<file path="src/rtl/mips_pkg.sv">
// rtl/mips_pkg.sv - shared MIPS constants, fetch FSM states and opcode encodings
package mips_pkg;

    localparam logic [31:0] NOP_WORD         = 32'h0000_0000;
    localparam logic [31:0] RESET_PC_DEFAULT = 32'h0040_0000;

    typedef enum logic [1:0] {
        ST_BOOT  = 2'd0,
        ST_FETCH = 2'd1,
        ST_WAIT  = 2'd2
    } fetch_state_e;

    // Primary opcodes seen by the Control unit on if_id_instr[31:26].
    typedef enum logic [5:0] {
        OP_RTYPE = 6'h00,
        OP_J     = 6'h02,
        OP_JAL   = 6'h03,
        OP_BEQ   = 6'h04,
        OP_BNE   = 6'h05,
        OP_ADDI  = 6'h08,
        OP_LW    = 6'h23,
        OP_SW    = 6'h2B
    } opcode_e;

endpackage

</file>
<file path="src/rtl/pc_register.sv">
// rtl/pc_register.sv - program counter flop with load enable and async active-low reset
module pc_register
    import mips_pkg::*;
#(
    parameter int               WIDTH    = 32,
    parameter logic [WIDTH-1:0] RESET_PC = WIDTH'(RESET_PC_DEFAULT)
) (
    input  logic             clk,
    input  logic             rst_n,
    input  logic             load_en,
    input  logic [WIDTH-1:0] pc_d,
    output logic [WIDTH-1:0] pc_q
);

    // Load a new PC only when the fetch logic says the current one is done.
    always_ff @(posedge clk or negedge rst_n) begin
        if (!rst_n) begin
            pc_q <= RESET_PC;
        end else if (load_en) begin
            pc_q <= pc_d;
        end
    end

endmodule

</file>
<file path="src/rtl/instruction_fetch_stage.sv">
// rtl/instruction_fetch_stage.sv - MIPS fetch stage and IF/ID register; FETCH_PERF_CNT_EN enables perf counters
module instruction_fetch_stage
    import mips_pkg::*;
#(
    parameter int                    DATA_WIDTH = 32,
    parameter logic [DATA_WIDTH-1:0] RESET_PC   = DATA_WIDTH'(RESET_PC_DEFAULT)
) (
    input  logic                  clk,
    input  logic                  reset,
    input  logic                  stall,
    input  logic                  redirect_valid,
    input  logic [DATA_WIDTH-1:0] redirect_pc,
    output logic [DATA_WIDTH-1:0] imem_addr,
    output logic                  imem_req,
    input  logic                  imem_ready,
    input  logic [DATA_WIDTH-1:0] imem_rdata,
    output logic [DATA_WIDTH-1:0] pc,
    output logic [DATA_WIDTH-1:0] if_id_instr,
    output logic [DATA_WIDTH-1:0] if_id_pc_plus4,
    output logic                  if_id_valid,
    output logic                  misalign,
    output logic [31:0]           stall_cnt,
    output logic [31:0]           flush_cnt
);

    fetch_state_e          state_q, state_d;
    logic [DATA_WIDTH-1:0] pc_q, pc_d;
    logic                  pc_load;
    logic [DATA_WIDTH-1:0] instr_q, instr_d;
    logic [DATA_WIDTH-1:0] pc4_q, pc4_d;
    logic                  valid_q, valid_d;
    logic                  misalign_q, misalign_d;
    logic [DATA_WIDTH-1:0] pc_plus4;

    assign pc_plus4 = pc_q + DATA_WIDTH'(4);

    pc_register #(
        .WIDTH    (DATA_WIDTH),
        .RESET_PC (RESET_PC)
    ) u_pc_register (
        .clk     (clk),
        .rst_n   (reset),
        .load_en (pc_load),
        .pc_d    (pc_d),
        .pc_q    (pc_q)
    );

    // Next-state: redirect beats stall, stall beats a missing word, else consume the word.
    always_comb begin
        state_d    = state_q;
        pc_d       = pc_q;
        pc_load    = 1'b0;
        instr_d    = instr_q;
        pc4_d      = pc4_q;
        valid_d    = valid_q;
        misalign_d = 1'b0;
        if (redirect_valid) begin
            pc_load    = 1'b1;
            pc_d       = {redirect_pc[DATA_WIDTH-1:2], 2'b00};
            instr_d    = DATA_WIDTH'(NOP_WORD);
            pc4_d      = '0;
            valid_d    = 1'b0;
            misalign_d = |redirect_pc[1:0];
            state_d    = ST_FETCH;
        end else if (state_q == ST_BOOT) begin
            state_d = ST_FETCH;
        end else if (stall) begin
            // Hold everything; any word returned now is dropped and re-fetched.
            state_d = state_q;
        end else if (!imem_ready) begin
            instr_d = DATA_WIDTH'(NOP_WORD);
            pc4_d   = '0;
            valid_d = 1'b0;
            state_d = ST_WAIT;
        end else begin
            pc_load = 1'b1;
            pc_d    = pc_plus4;
            instr_d = imem_rdata;
            pc4_d   = pc_plus4;
            valid_d = 1'b1;
            state_d = ST_FETCH;
        end
    end

    // FSM state, IF/ID pipeline register and misalign pulse.
    always_ff @(posedge clk or negedge reset) begin
        if (!reset) begin
            state_q    <= ST_BOOT;
            instr_q    <= DATA_WIDTH'(NOP_WORD);
            pc4_q      <= '0;
            valid_q    <= 1'b0;
            misalign_q <= 1'b0;
        end else begin
            state_q    <= state_d;
            instr_q    <= instr_d;
            pc4_q      <= pc4_d;
            valid_q    <= valid_d;
            misalign_q <= misalign_d;
        end
    end

`ifdef FETCH_PERF_CNT_EN
    logic [31:0] stall_cnt_q, flush_cnt_q;

    // Saturating performance counters for stalled and flushed cycles.
    always_ff @(posedge clk or negedge reset) begin
        if (!reset) begin
            stall_cnt_q <= '0;
            flush_cnt_q <= '0;
        end else begin
            if (stall && !redirect_valid && (stall_cnt_q != 32'hFFFF_FFFF)) begin
                stall_cnt_q <= stall_cnt_q + 32'd1;
            end
            if (redirect_valid && (flush_cnt_q != 32'hFFFF_FFFF)) begin
                flush_cnt_q <= flush_cnt_q + 32'd1;
            end
        end
    end

    assign stall_cnt = stall_cnt_q;
    assign flush_cnt = flush_cnt_q;
`else
    assign stall_cnt = 32'h0;
    assign flush_cnt = 32'h0;
`endif

    assign imem_addr      = pc_q;
    assign imem_req       = (state_q != ST_BOOT);
    assign pc             = pc_q;
    assign if_id_instr    = instr_q;
    assign if_id_pc_plus4 = pc4_q;
    assign if_id_valid    = valid_q;
    assign misalign       = misalign_q;

endmodule

</file>
<file path="config.mk">
export PLATFORM = asap7
export DESIGN_NAME = instruction_fetch_stage
export DESIGN_NICKNAME = d
export VERILOG_FILES = /design/src/rtl/mips_pkg.sv /design/src/rtl/pc_register.sv /design/src/rtl/instruction_fetch_stage.sv
export SDC_FILE = /design/constraint.sdc
export NUM_CORES = 1
export LEC_CHECK = 0
export ABC_CLOCK_PERIOD_IN_PS = 448
export BUFFER_PORTS_ARGS = -buffer_cell BUFx2_ASAP7_75t_R
export CELL_PAD_IN_SITES_DETAIL_PLACEMENT = 0
export CELL_PAD_IN_SITES_GLOBAL_PLACEMENT = 2
export CORE_MARGIN = 1
export CORE_UTILIZATION = 32
export CORNER = BC
export DETAILED_ROUTE_END_ITERATION = 8
export GPL_TIMING_DRIVEN = 0
export PLACE_DENSITY_LB_ADDON = 0.3
export SETUP_SLACK_MARGIN = 40.0
export SYNTH_ARGS = -nofsm -noshare
export SYNTH_HDL_FRONTEND = slang
export SYNTH_SLANG_ARGS = --single-unit
</file>
<file path="constraint.sdc">
# times in ps, capacitances in fF
create_clock -name clk -period 448 [get_ports clk]
set_input_delay 44.8 -clock clk [delete_from_list [all_inputs] [get_ports clk]]
set_output_delay 44.8 -clock clk [all_outputs]
set_load 5 [all_outputs]
</file>
==> results of run 1 <==
==> cell usage in the layout (no fill, tap or decap), types with 2 or more instances in the layout <==
| cell | count |
|---|---|
| AO21x1 | 30 |
| OAI22x1 | 3 |
| AOI21x1 | 4 |
| BUFx4 | 9 |
| BUFx3 | 2 |
| OR4x1 | 11 |
| OA21x2 | 6 |
| AOI22x1 | 2 |
| NOR2x1 | 7 |
| XNOR2x2 | 5 |
| INVx1 | 103 |
| BUFx8 | 2 |
| OR5x1 | 5 |
| AO221x1 | 12 |
| AND2x2 | 2 |
| NOR3x1 | 3 |
| DFFASRHQNx1 | 96 |
| BUFx16f | 2 |
| AO32x1 | 55 |
| OR3x1 | 13 |
| AO222x2 | 6 |
| AND3x1 | 6 |
| TIELOx1 | 70 |
| OAI21x1 | 5 |
| TIEHIx1 | 96 |
| AOI221x1 | 2 |
| AND4x1 | 2 |
| OR2x2 | 9 |
| NAND2x1 | 15 |
| BUFx6f | 2 |
| XNOR2x1 | 2 |
| AOI211x1 | 2 |
| BUFx2 | 322 |
==> logic make-up after synthesis <==
| logic type | count (synthesis) | share of synthesized area (%) |
|---|---|---|
| simple gates | 73 | 9.32 |
| buf+inv | 235 | 19.2 |
| other cells | 2 | 0.118 |
| compound gates | 130 | 20.7 |
| xor+xnor | 8 | 1.76 |
| flops | 96 | 48.9 |
==> metrics by stage <==
step | area (sq um) | total power [mW] | setup slack [ps] | instances | hold WS (ps)
floorplan | 81.6 | 0.452 | 218 | 708 | 19.0
global placement | 98.9 | 0.526 | 207 | 1012 | 38.2
detailed placement | 99.5 | 0.528 | 207 | 1014 | 38.2
CTS | 101 | 0.729 | 203 | 1030 | 0.0915
global route | 101 | 0.750 | 196 | 1031 | 2.49
finish | 101 | 0.724 | 200 | 1031 | 4.36
==> worst max-delay path, delay by kind of cell (launching register included) <==
family | cells | cell delay [ps]
DFF | 1 | 45
xor gates and xnor gates | 1 | 21
and+or+nand+nor | 3 | 88
buffers and inverters | 3 | 54
AOI/OAI and AO/OA | 1 | 31
==> metal layers <==
metal  wire length [um]  vias up
M4                  253      143
M7                    0        -
M1                    -     2330
M6                    0        0
M3                  894      470
M2                  864     3310
M5                  118        0
==> power by group through the flow <==
stage | registers (mW) | logic, mW | clock network (mW)
global placement | 0.265 | 0.261 | 0
floorplan | 0.262 | 0.191 | 0
detailed placement | 0.264 | 0.264 | 0
CTS | 0.258 | 0.265 | 0.207
global route | 0.259 | 0.275 | 0.215
finish | 0.258 | 0.264 | 0.203
==> how the worst max path moves through the flow <==
stage | end | from | slack (ps)
floorplan | u_pc_register.pc_q[19] | u_pc_register.pc_q[7] | 218
finish | u_pc_register.pc_q[19] | u_pc_register.pc_q[7] | 200
detailed placement | u_pc_register.pc_q[19] | u_pc_register.pc_q[7] | 207
CTS | u_pc_register.pc_q[19] | u_pc_register.pc_q[7] | 203
global route | u_pc_register.pc_q[19] | u_pc_register.pc_q[7] | 196
global placement | u_pc_register.pc_q[19] | u_pc_register.pc_q[7] | 207
==> registers in the layout (all words and copies together), names as in the netlist <==
register	flops
if_id_instr	32
if_id_pc_plus4	30
if_id_valid	1
misalign	1
state_q	2
u_pc_register.pc_q	30
==> what timing repair did <==
| action | 4_1_cts | 5_1_grt |
|---|---|---|
| endpoints found under the hold margin | 0 | 3 |
| hold buffers | 0 | 1 |
| gates resized for setup | 0 | 0 |
==> final cells by class <==
cell class / instances / share of cell area [%]
Tie cell: 166 / 7.16
Tap cell: 112 / 3.22
Timing Repair Buffer: 195 / 14.5
Clock buffer: 13 / 1.55
Inverter: 103 / 4.44
Sequential cell: 96 / 35.9
Multi-Input combinational cell: 211 / 23.3
Clock inverter: 3 / 0.259
Buffer: 132 / 9.66
==> reports/qor.yml, run 1 <==
synth.top_cell.area_share_pct: 48.9
ys_ff_latch: 96
ir_drop_mv: 1.75
setup_violations: 0
vias: 6253
worstReg2RegEnd: "u_pc_register.pc_q[19]"
clock_path_buffers: 2
synthArstFlopShare_pct: 100
postCtsSetupBuffers: 0
initial_core_util_pct: 32.4
initialDrtViolationCount: 148
io_pins: 264
clkPwrFrac_pct: 28.0
path_class: "reg -> reg"
yosysMostFrequentCell: "BUFx2"
dieWidth_um: 17.3
worstPathArrival_ps: 294
clkSinkCount: 96
slew_headroom_pct: 70.7
die_h_um: 17.3
grtUsagem3_pct: 14.5
cts_tree: "built"
hp-start: "redirect_pc[12]"
min_path_type: "in -> reg"
syn_avg_cell_area_sq_um: 0.137
hpwl_mm: 1.65
final.setup.tns_ps: 0
power_frac_comb_pct: 36.4
netlist_area_sq_um: 74.4
slew_viol_final: 0
seq_area_sq_um: 36.4
rr_startpoint: "u_pc_register.pc_q[7]"
n_antenna_cell: 0
synthTopCellsByCount: "128 x BUFx2, 103 x INVx1, 96 x DFFASRHQNx1"
tightest_slew_ps: 93.7
end_kind: "flip-flop"
clock_skew_ps: 5.20
drtPass1Iterations: 4
grt_max_degree: 42
use_m4_pct: 4.05
area_growth_pct: 36.3
grt_pass1_vias: 5736
power_switching_mw: 0.295
grt_pass1_wl_mm: 3.15
drc: 0
core_sq_um: 229
gp_congestion: 0.530
synthDistinctLibCells: 34
clk_pin_slew_ps: 24
cp_max_fo: 10
yosys.area.top_type: "DFFASRHQNx1"
switching_share_pct: 40.8
cp-start-kind: "flip-flop"
yosys-top-cells-area: "DFFASRHQNx1 49%, BUFx2 13%, AO32x1 8.6%"
required_ps: 494
use_m2_pct: 20.1
avgViaCountPerCell: 6.06
fin_crit_sh_pct: 55.3
worst_r2r_path_depth: 8
finalHoldViolations: 0
synth_top_flop_cell: "DFFASRHQNx1"
final_util_pct: 44.2
drt_wl_total_mm: 2.13
status: "completed"
seq_area_frac_synth_pct: 48.9
track_usage_pct: 8.41
slowest_delay_ps: 45
synth_warnings: 1
worstSkewPairLatency_ps: 51
crit_chain: "BUFx6f > OR5x1 > BUFx3 > OR3x1 > BUFx6f > OR4x1 > XNOR2x1 > AO222x2"
slowest_stage: "DFFASRHQNx1"
drt-wirelength-per-cell_um: 2.06
nNetsFinal: 983
crit_path_frequent_cell: "BUFx6f"
cap_violations: 0
drive_above_1_share_pct: 40.7
leakagePower_nw: 45.7
min_path_cells: 3
multi_input_area_sq_um: 23.7
cts_root_buffer: "BUFx4"
port_buffers: 192
synthCells: 544
r2r_slack_ps: 200
cts_inserted_buffers: 9
p_per_area_nw_per_um2: 7140
p_int_mw: 0.429
power.share.sequential_pct: 35.6
fillCellCount: 1318
max_freq_mhz: 4030
rows: 56
hold_end: "u_pc_register.pc_q[12]"
die-area_sq_um: 298
finalCriticalPeriod_ps: 248
grt_remaining_overflow: 0
busiest_layer: "M2"
antenna_left: 0
htreeDepth: 3
rsz0062_at_grt: "no"
No activity file was read; power rests on OpenSTA's default activity.
==> run 2: changes to the inputs <==
--- a/config.mk
+++ b/config.mk
@@ -5,12 +5,12 @@
 export SDC_FILE = /design/constraint.sdc
 export NUM_CORES = 1
 export LEC_CHECK = 0
-export ABC_CLOCK_PERIOD_IN_PS = 448
+export ABC_CLOCK_PERIOD_IN_PS = 231
 export BUFFER_PORTS_ARGS = -buffer_cell BUFx2_ASAP7_75t_R
 export CELL_PAD_IN_SITES_DETAIL_PLACEMENT = 0
 export CELL_PAD_IN_SITES_GLOBAL_PLACEMENT = 2
 export CORE_MARGIN = 1
-export CORE_UTILIZATION = 32
+export CORE_UTILIZATION = 30
 export CORNER = BC
 export DETAILED_ROUTE_END_ITERATION = 8
 export GPL_TIMING_DRIVEN = 0
==> constraint.sdc (replaced) <==
# times in ps, capacitances in fF
create_clock -name clk -period 231 [get_ports clk]
set_input_delay 23.1 -clock clk [delete_from_list [all_inputs] [get_ports clk]]
set_output_delay 23.1 -clock clk [all_outputs]
set_load 5 [all_outputs]
==> run 2 against run 1 <==
Effect of this change:
- setup slack lost 200 ps
- sequential cell count is the same
- critical path depth is the same
- first-iteration DRC count grew 24%
- combinational power grew 140%
- sequential share of layout area shrank 4.9 points
- global-route usage grew 0.36 points
- core utilization grew 3.6 points
- routed wire length grew 10%
- fmax grew 8.6%
- design area grew 16%
- critical path type unchanged
- largest power group unchanged
==> reports/qor.yml, run 2 (synthesis gave the netlist of run 1 again) <==
cp-start-kind: "flip-flop"
slew_headroom_pct: 64.7  # -6.0 points
cts_tree: "built"
slew_viol_final: 0  # unchanged
dieWidth_um: 17.8  # +2.9%
grt_pass1_vias: 6539  # +14%
status: "completed"
drt-wirelength-per-cell_um: 1.95  # -5.8%
slowest_delay_ps: 41  # -4 ps
io_pins: 264  # unchanged
nNetsFinal: 1153  # +17%
cp_max_fo: 7  # -3
largest_register_ffs: 32  # unchanged
die_h_um: 17.8  # +2.9%
setup_violations: 0  # unchanged
grt_max_degree: 37  # -12%
hpwl_mm: 1.70  # +2.9%
detailroute.wirelength.m4_um: 236  # -6.7%
finalHoldViolations: 0  # unchanged
worstSkewPairLatency_ps: 50  # about the same
tightest_slew_ps: 113  # +19.1 ps
layout_common_cells: "418 x BUFx2, 96 x DFFASRHQNx1, 96 x TIEHIx1, 94 x INVx1, 70 x TIELOx1"
final_util_pct: 47.8  # +3.6 points
initialDrtViolationCount: 184  # +24%
clock_path_buffers: 2  # unchanged
drc: 0  # unchanged
required_ps: 276  # -217 ps
drive_above_1_share_pct: 51.5  # +11 points
drtPass1Iterations: 3  # -1
final.setup.tns_ps: 0  # unchanged
ir_drop_mv: 3.30  # +89%
die-area_sq_um: 315  # +5.9%
cap_violations: 0  # unchanged
gp_congestion: 0.544  # +2.7%
path_class: "reg -> reg"
slowest_stage: "DFFASRHQNx1"
avgViaCountPerCell: 5.89  # -2.9%
holdWs_ps: 0.318  # -4.04 ps
layout_commonest_cell: "BUFx2"
track_usage_pct: 8.77  # +0.36 points
rows: 58  # +3.6%
p_per_area_nw_per_um2: 12900  # +80%
timing.final.ws_setup_ps: 2.66  # -197 ps
finalCriticalPeriod_ps: 228  # -19.6 ps
worstPathArrival_ps: 274  # -20 ps
m2_length_um: 945  # +9.4%
cts_root_buffer: "BUFx4"
leakagePower_nw: 60.5  # +32%
crit_path_frequent_cell: "BUFx3"
cts_inserted_buffers: 9  # unchanged
clock_skew_ps: 4.08  # -1.11 ps
n_antenna_cell: 0  # unchanged
area_growth_pct: 58.0
grt_remaining_overflow: 0  # unchanged
max_freq_mhz: 4380  # +8.6%
clkSinkCount: 96  # unchanged
worst_r2r_path_depth: 8  # unchanged
rsz0062_at_grt: "yes"
fin_crit_sh_pct: 98.8  # +44 points
htreeDepth: 3  # unchanged
wl_m3_mm: 1.07  # +20%
crit_chain: "BUFx3 > OR5x1 > BUFx3 > OR3x1 > BUFx6f > OR4x1 > XNOR2x1 > AO222x2"
antenna_left: 0  # unchanged
end_kind: "flip-flop"
grt_pass1_wl_mm: 3.53  # +12%
clk_pin_slew_ps: 21  # -3 ps
dp_slack_ps: -9.38  # -217 ps
drt_wl_total_mm: 2.34  # +10%
core_sq_um: 246  # +7.3%
port_buffers: 192  # unchanged
initial_core_util_pct: 30.3  # -2.2 points
min_path_type: "in -> async"
vias: 7094  # +13%
[run 2: cell count changes in the layout (fill, tap and decap cells not counted), moves of 4 or more]
cell    before  now
BUFx2      322  418
BUFx3        2   47
BUFx4f       0    4
BUFx6f       2   27
INVx1      103   94
INVx2        0    4
[run 2: worst max-delay path, delay by kind of cell, from the launching register on]
family | cells | cell delay, ps
AND/OR/NAND/NOR | 3 | 84
flip-flops | 1 | 41
AO/OA/AOI/OAI | 1 | 30
buffers and inverters | 3 | 48
XOR/XNOR | 1 | 20
[run 2: per-layer routing]
metal | up-vias | share of wire [%] | track usage (%)
M7 | - | 0 | 0
M6 | 0 | 0 | 0
M5 | 0 | 3.7 | 2.51
M4 | 129 | 10 | 3.13
M3 | 526 | 46 | 16.7
M2 | 3771 | 40 | 20.8
M1 | 2668 | - | -
[run 2: final cells by class]
type                       instances  area, sq um
buffer                           132         10.4
timing repair buffer             365         29.3
sequential                        96         36.4
tap                              116         3.38
inverter                         103         4.75
clock inverter                     1        0.102
tie                              166         7.26
clock buffer                      14         1.65
multi-input combinational        211         24.3
fill                            1427          128
[run 2: through the flow]
step	area [sq um]	instances	total power, mW
CTS	114	1184	1.48
global placement	99.3	1016	1.02
finish	118	1204	1.51
floorplan	81.9	708	0.880
global route	118	1204	1.56
detailed placement	100	1018	1.03
[run 2: report_power, final]
part           switching [mW]  internal [mW]  leakage, nW
clock                   0.210          0.176         1.39
sequential             0.0295          0.465         10.3
combinational           0.355          0.275         48.8
[run 2: final timing paths]
kind,endpoint,from,slack (ps)
max,u_pc_register.pc_q[19],u_pc_register.pc_q[5],3
min,if_id_pc_plus4[13],reset,0.3
max reg2reg,u_pc_register.pc_q[19],u_pc_register.pc_q[5],3
min reg2reg,if_id_pc_plus4[12],if_id_pc_plus4[12],39
max in group asynchronous,if_id_instr[16],reset,161
min in group clk,u_pc_register.pc_q[26],redirect_pc[26],4
[run 2: what timing repair did]
item | CTS | global route
hold buffers | 118 | 1
setup buffers | 33 | 19
endpoints found under the setup margin | 56 | 98
gates resized for setup | 28 | 59
hold endpoints to repair | 89 | 1
pin swaps | 12 | 25
==> run 3: changes to the inputs <==
--- a/config.mk
+++ b/config.mk
@@ -5,7 +5,7 @@
 export SDC_FILE = /design/constraint.sdc
 export NUM_CORES = 1
 export LEC_CHECK = 0
-export ABC_CLOCK_PERIOD_IN_PS = 231
+export ABC_CLOCK_PERIOD_IN_PS = 240
 export BUFFER_PORTS_ARGS = -buffer_cell BUFx2_ASAP7_75t_R
 export CELL_PAD_IN_SITES_DETAIL_PLACEMENT = 0
 export CELL_PAD_IN_SITES_GLOBAL_PLACEMENT = 2
==> constraint.sdc (replaced) <==
# times in ps, capacitances in fF
create_clock -name clk -period 240 [get_ports clk]
set_input_delay 24 -clock clk [delete_from_list [all_inputs] [get_ports clk]]
set_output_delay 24 -clock clk [all_outputs]
set_load 5 [all_outputs]
==> run 3 against run 2 <==
Effect of this change:
- largest power group unchanged
- global-route usage fell by 0.18 points
- fmax decreased by 0.15%
- worst hold slack improved by 1.9 ps
- sequential power shrank 4%
- first-iteration DRC count shrank 20%
- design area down 2.1%
- critical path depth did not move
- setup slack improved by 8.7 ps
- clock skew rose by 0.58 ps
- count of clock-buffer cells in the layout fell by 4
==> reports/qor.yml, run 3 (synthesis gave the netlist of run 1 again) <==
status: "completed"
initialDrtViolationCount: 148  # -20%
place_area_sq_um: 99.9  # about the same
slew_viol_final: 0  # unchanged
slowest_delay_ps: 42  # about the same
cts_root_buffer: "BUFx4"
crit_chain: "BUFx3 > OR5x1 > BUFx3 > OR3x1 > BUFx6f > OR4x1 > XNOR2x1 > AO222x2"
die_h_um: 17.8  # unchanged
drive_above_1_share_pct: 50.5  # -1.0 points
core_sq_um: 246  # unchanged
n_antenna_cell: 0  # unchanged
max_freq_mhz: 4370  # -0.15%
drtPass1Iterations: 3  # unchanged
die-area_sq_um: 315  # unchanged
required_ps: 288  # +12 ps
vias: 7151  # +0.80%
avgViaCountPerCell: 5.98  # +1.5%
rsz0062_at_grt: "yes"
largest_register_ffs: 32  # unchanged
total_power_mw: 1.43  # -5.4%
nNetsFinal: 1144  # -0.78%
grt_pass1_vias: 6461  # -1.2%
hpwl_mm: 1.69  # -0.21%
cts_inserted_buffers: 9  # unchanged
slew_headroom_pct: 80.7  # +16 points
drc: 0  # unchanged
cts_tree: "built"
ir_drop_mv: 3.39  # +2.7%
track_usage_pct: 8.59  # -0.18 points
cap_violations: 0  # unchanged
drt_wl_total_mm: 2.31  # -1.4%
clock_skew_ps: 4.66  # +0.576 ps
grt_max_degree: 38  # +2.7%
htreeDepth: 3  # unchanged
leakagePower_nw: 56.9  # -5.9%
area_growth_pct: 54.6
finalCriticalPeriod_ps: 229  # +0.350 ps
end_kind: "flip-flop"
timing.final.ws_setup_ps: 11.3  # +8.65 ps
setup_violations: 0  # unchanged
placed_cells_incl_taps: 1018  # unchanged
drt-wirelength-per-cell_um: 1.93  # -0.71%
worstSkewPairLatency_ps: 52  # +2 ps
cp-start-kind: "flip-flop"
grt_pass1_wl_mm: 3.43  # -2.7%
cp_num_buf_inv: 3  # unchanged
dieWidth_um: 17.8  # unchanged
path_class: "reg -> reg"
fin_crit_sh_pct: 95.3  # -3.6 points
crit_path_frequent_cell: "BUFx3"
layout_common_cells: "434 x BUFx2, 101 x INVx1, 96 x DFFASRHQNx1, 96 x TIEHIx1, 70 x TIELOx1"
detailroute.wirelength.m4_um: 247  # +4.7%
cpLargestDelayFamily: "simple AND/OR/NAND/NOR gates"
dp_slack_ps: 0.212  # +9.59 ps
final_cells: 1196  # -0.66%
grt_remaining_overflow: 0  # unchanged
tightest_slew_ps: 61.6  # -51.2 ps
clk_pin_slew_ps: 24  # +3 ps
worstPathArrival_ps: 277  # +3 ps
layout_commonest_cell: "BUFx2"
min_path_type: "in -> reg"
clkSinkCount: 96  # unchanged
rows: 58  # unchanged
initial_core_util_pct: 30.3  # unchanged
wl_m3_mm: 1.03  # -3.9%
io_pins: 264  # unchanged
final_area_sq_um: 115  # -2.1%
antenna_left: 0  # unchanged
clock_path_buffers: 2  # unchanged
finalHoldViolations: 0  # unchanged
gp_congestion: 0.546  # +0.26%
p_per_area_nw_per_um2: 12400  # -3.4%
m2_length_um: 948  # +0.32%
cp_max_fo: 7  # unchanged
slowest_stage: "DFFASRHQNx1"
port_buffers: 192  # unchanged
run 3: cell types whose count changed in the layout (fill, tap and decap cells not counted), sizes merged:
cell	delta
BUF	-13
INV	+5
run 3: power by group:
part | leakage (nW) | total (mW) | switching [mW] | internal, mW
Combinational | 45.3 | 0.582 | 0.335 | 0.247
Clock | 1.37 | 0.371 | 0.233 | 0.138
Sequential | 10.3 | 0.476 | 0.0289 | 0.447
run 3: path summary, 6_finish.rpt:
check / slack (ps) / depth (start not counted) / startpoint / end
hold reg to reg: 39 / 1 / if_id_pc_plus4[15] / if_id_pc_plus4[15]
setup / recovery: 11 / 8 / u_pc_register.pc_q[5] / u_pc_register.pc_q[19]
hold / removal: 2 / 3 / redirect_pc[21] / u_pc_register.pc_q[21]
max in group asynchronous: 175 / 5 / reset / if_id_pc_plus4[3]
setup reg to reg: 11 / 8 / u_pc_register.pc_q[5] / u_pc_register.pc_q[19]
min in group asynchronous: 13 / 4 / reset / if_id_pc_plus4[21]
run 3: area by class of cell:
| class | count | area, sq um |
|---|---|---|
| tie cells | 166 | 7.26 |
| clock buffers | 10 | 1.15 |
| plain buffers | 132 | 10.0 |
| clock inverters | 6 | 0.583 |
| fillers | 1448 | 131 |
| flip-flops and latches | 96 | 36.4 |
| repair buffers | 356 | 27.6 |
| inverters | 103 | 4.53 |
| well taps | 116 | 3.38 |
| multi-input cells | 211 | 24.2 |
run 3: timing repair:
item / 4_1_cts / 5_1_grt
pin swaps: 11 / 22
setup buffers: 23 / 17
hold buffers: 121 / 1
endpoints found under the hold margin: 85 / 1
gates resized for setup: 12 / 14
endpoints found under the setup margin: 47 / 51
run 3: through the flow:
step           utilization, %  hold WS [ps]  setup TNS [ps]
2_1_floorplan               -         -1.79               0
3_3_place_gp             40.3          36.8          -0.301
3_5_place_dp             40.6          37.3               0
4_1_cts                  45.9          1.21               0
5_1_grt                  46.8         0.533               0
6_report                 46.8          2.22               0
run 3: worst register-to-register path, stage delays in order, from the launching register on:
cell and delay (ps):
DFFASRHQNx1 42, BUFx3 16, OR5x1 31, BUFx3 16
OR3x1 22, BUFx6f 16, OR4x1 33, XNOR2x1 21
AO222x2 31
run 3: routing by layer:
layer	GRT usage [%]	part of all wire (%)	vias to the layer above
M5	2.27	3.6	0
M3	16.0	45	544
M6	0	0	0
M1	-	-	2652
M2	20.6	41	3821
M7	0	0	-
M4	3.42	11	134
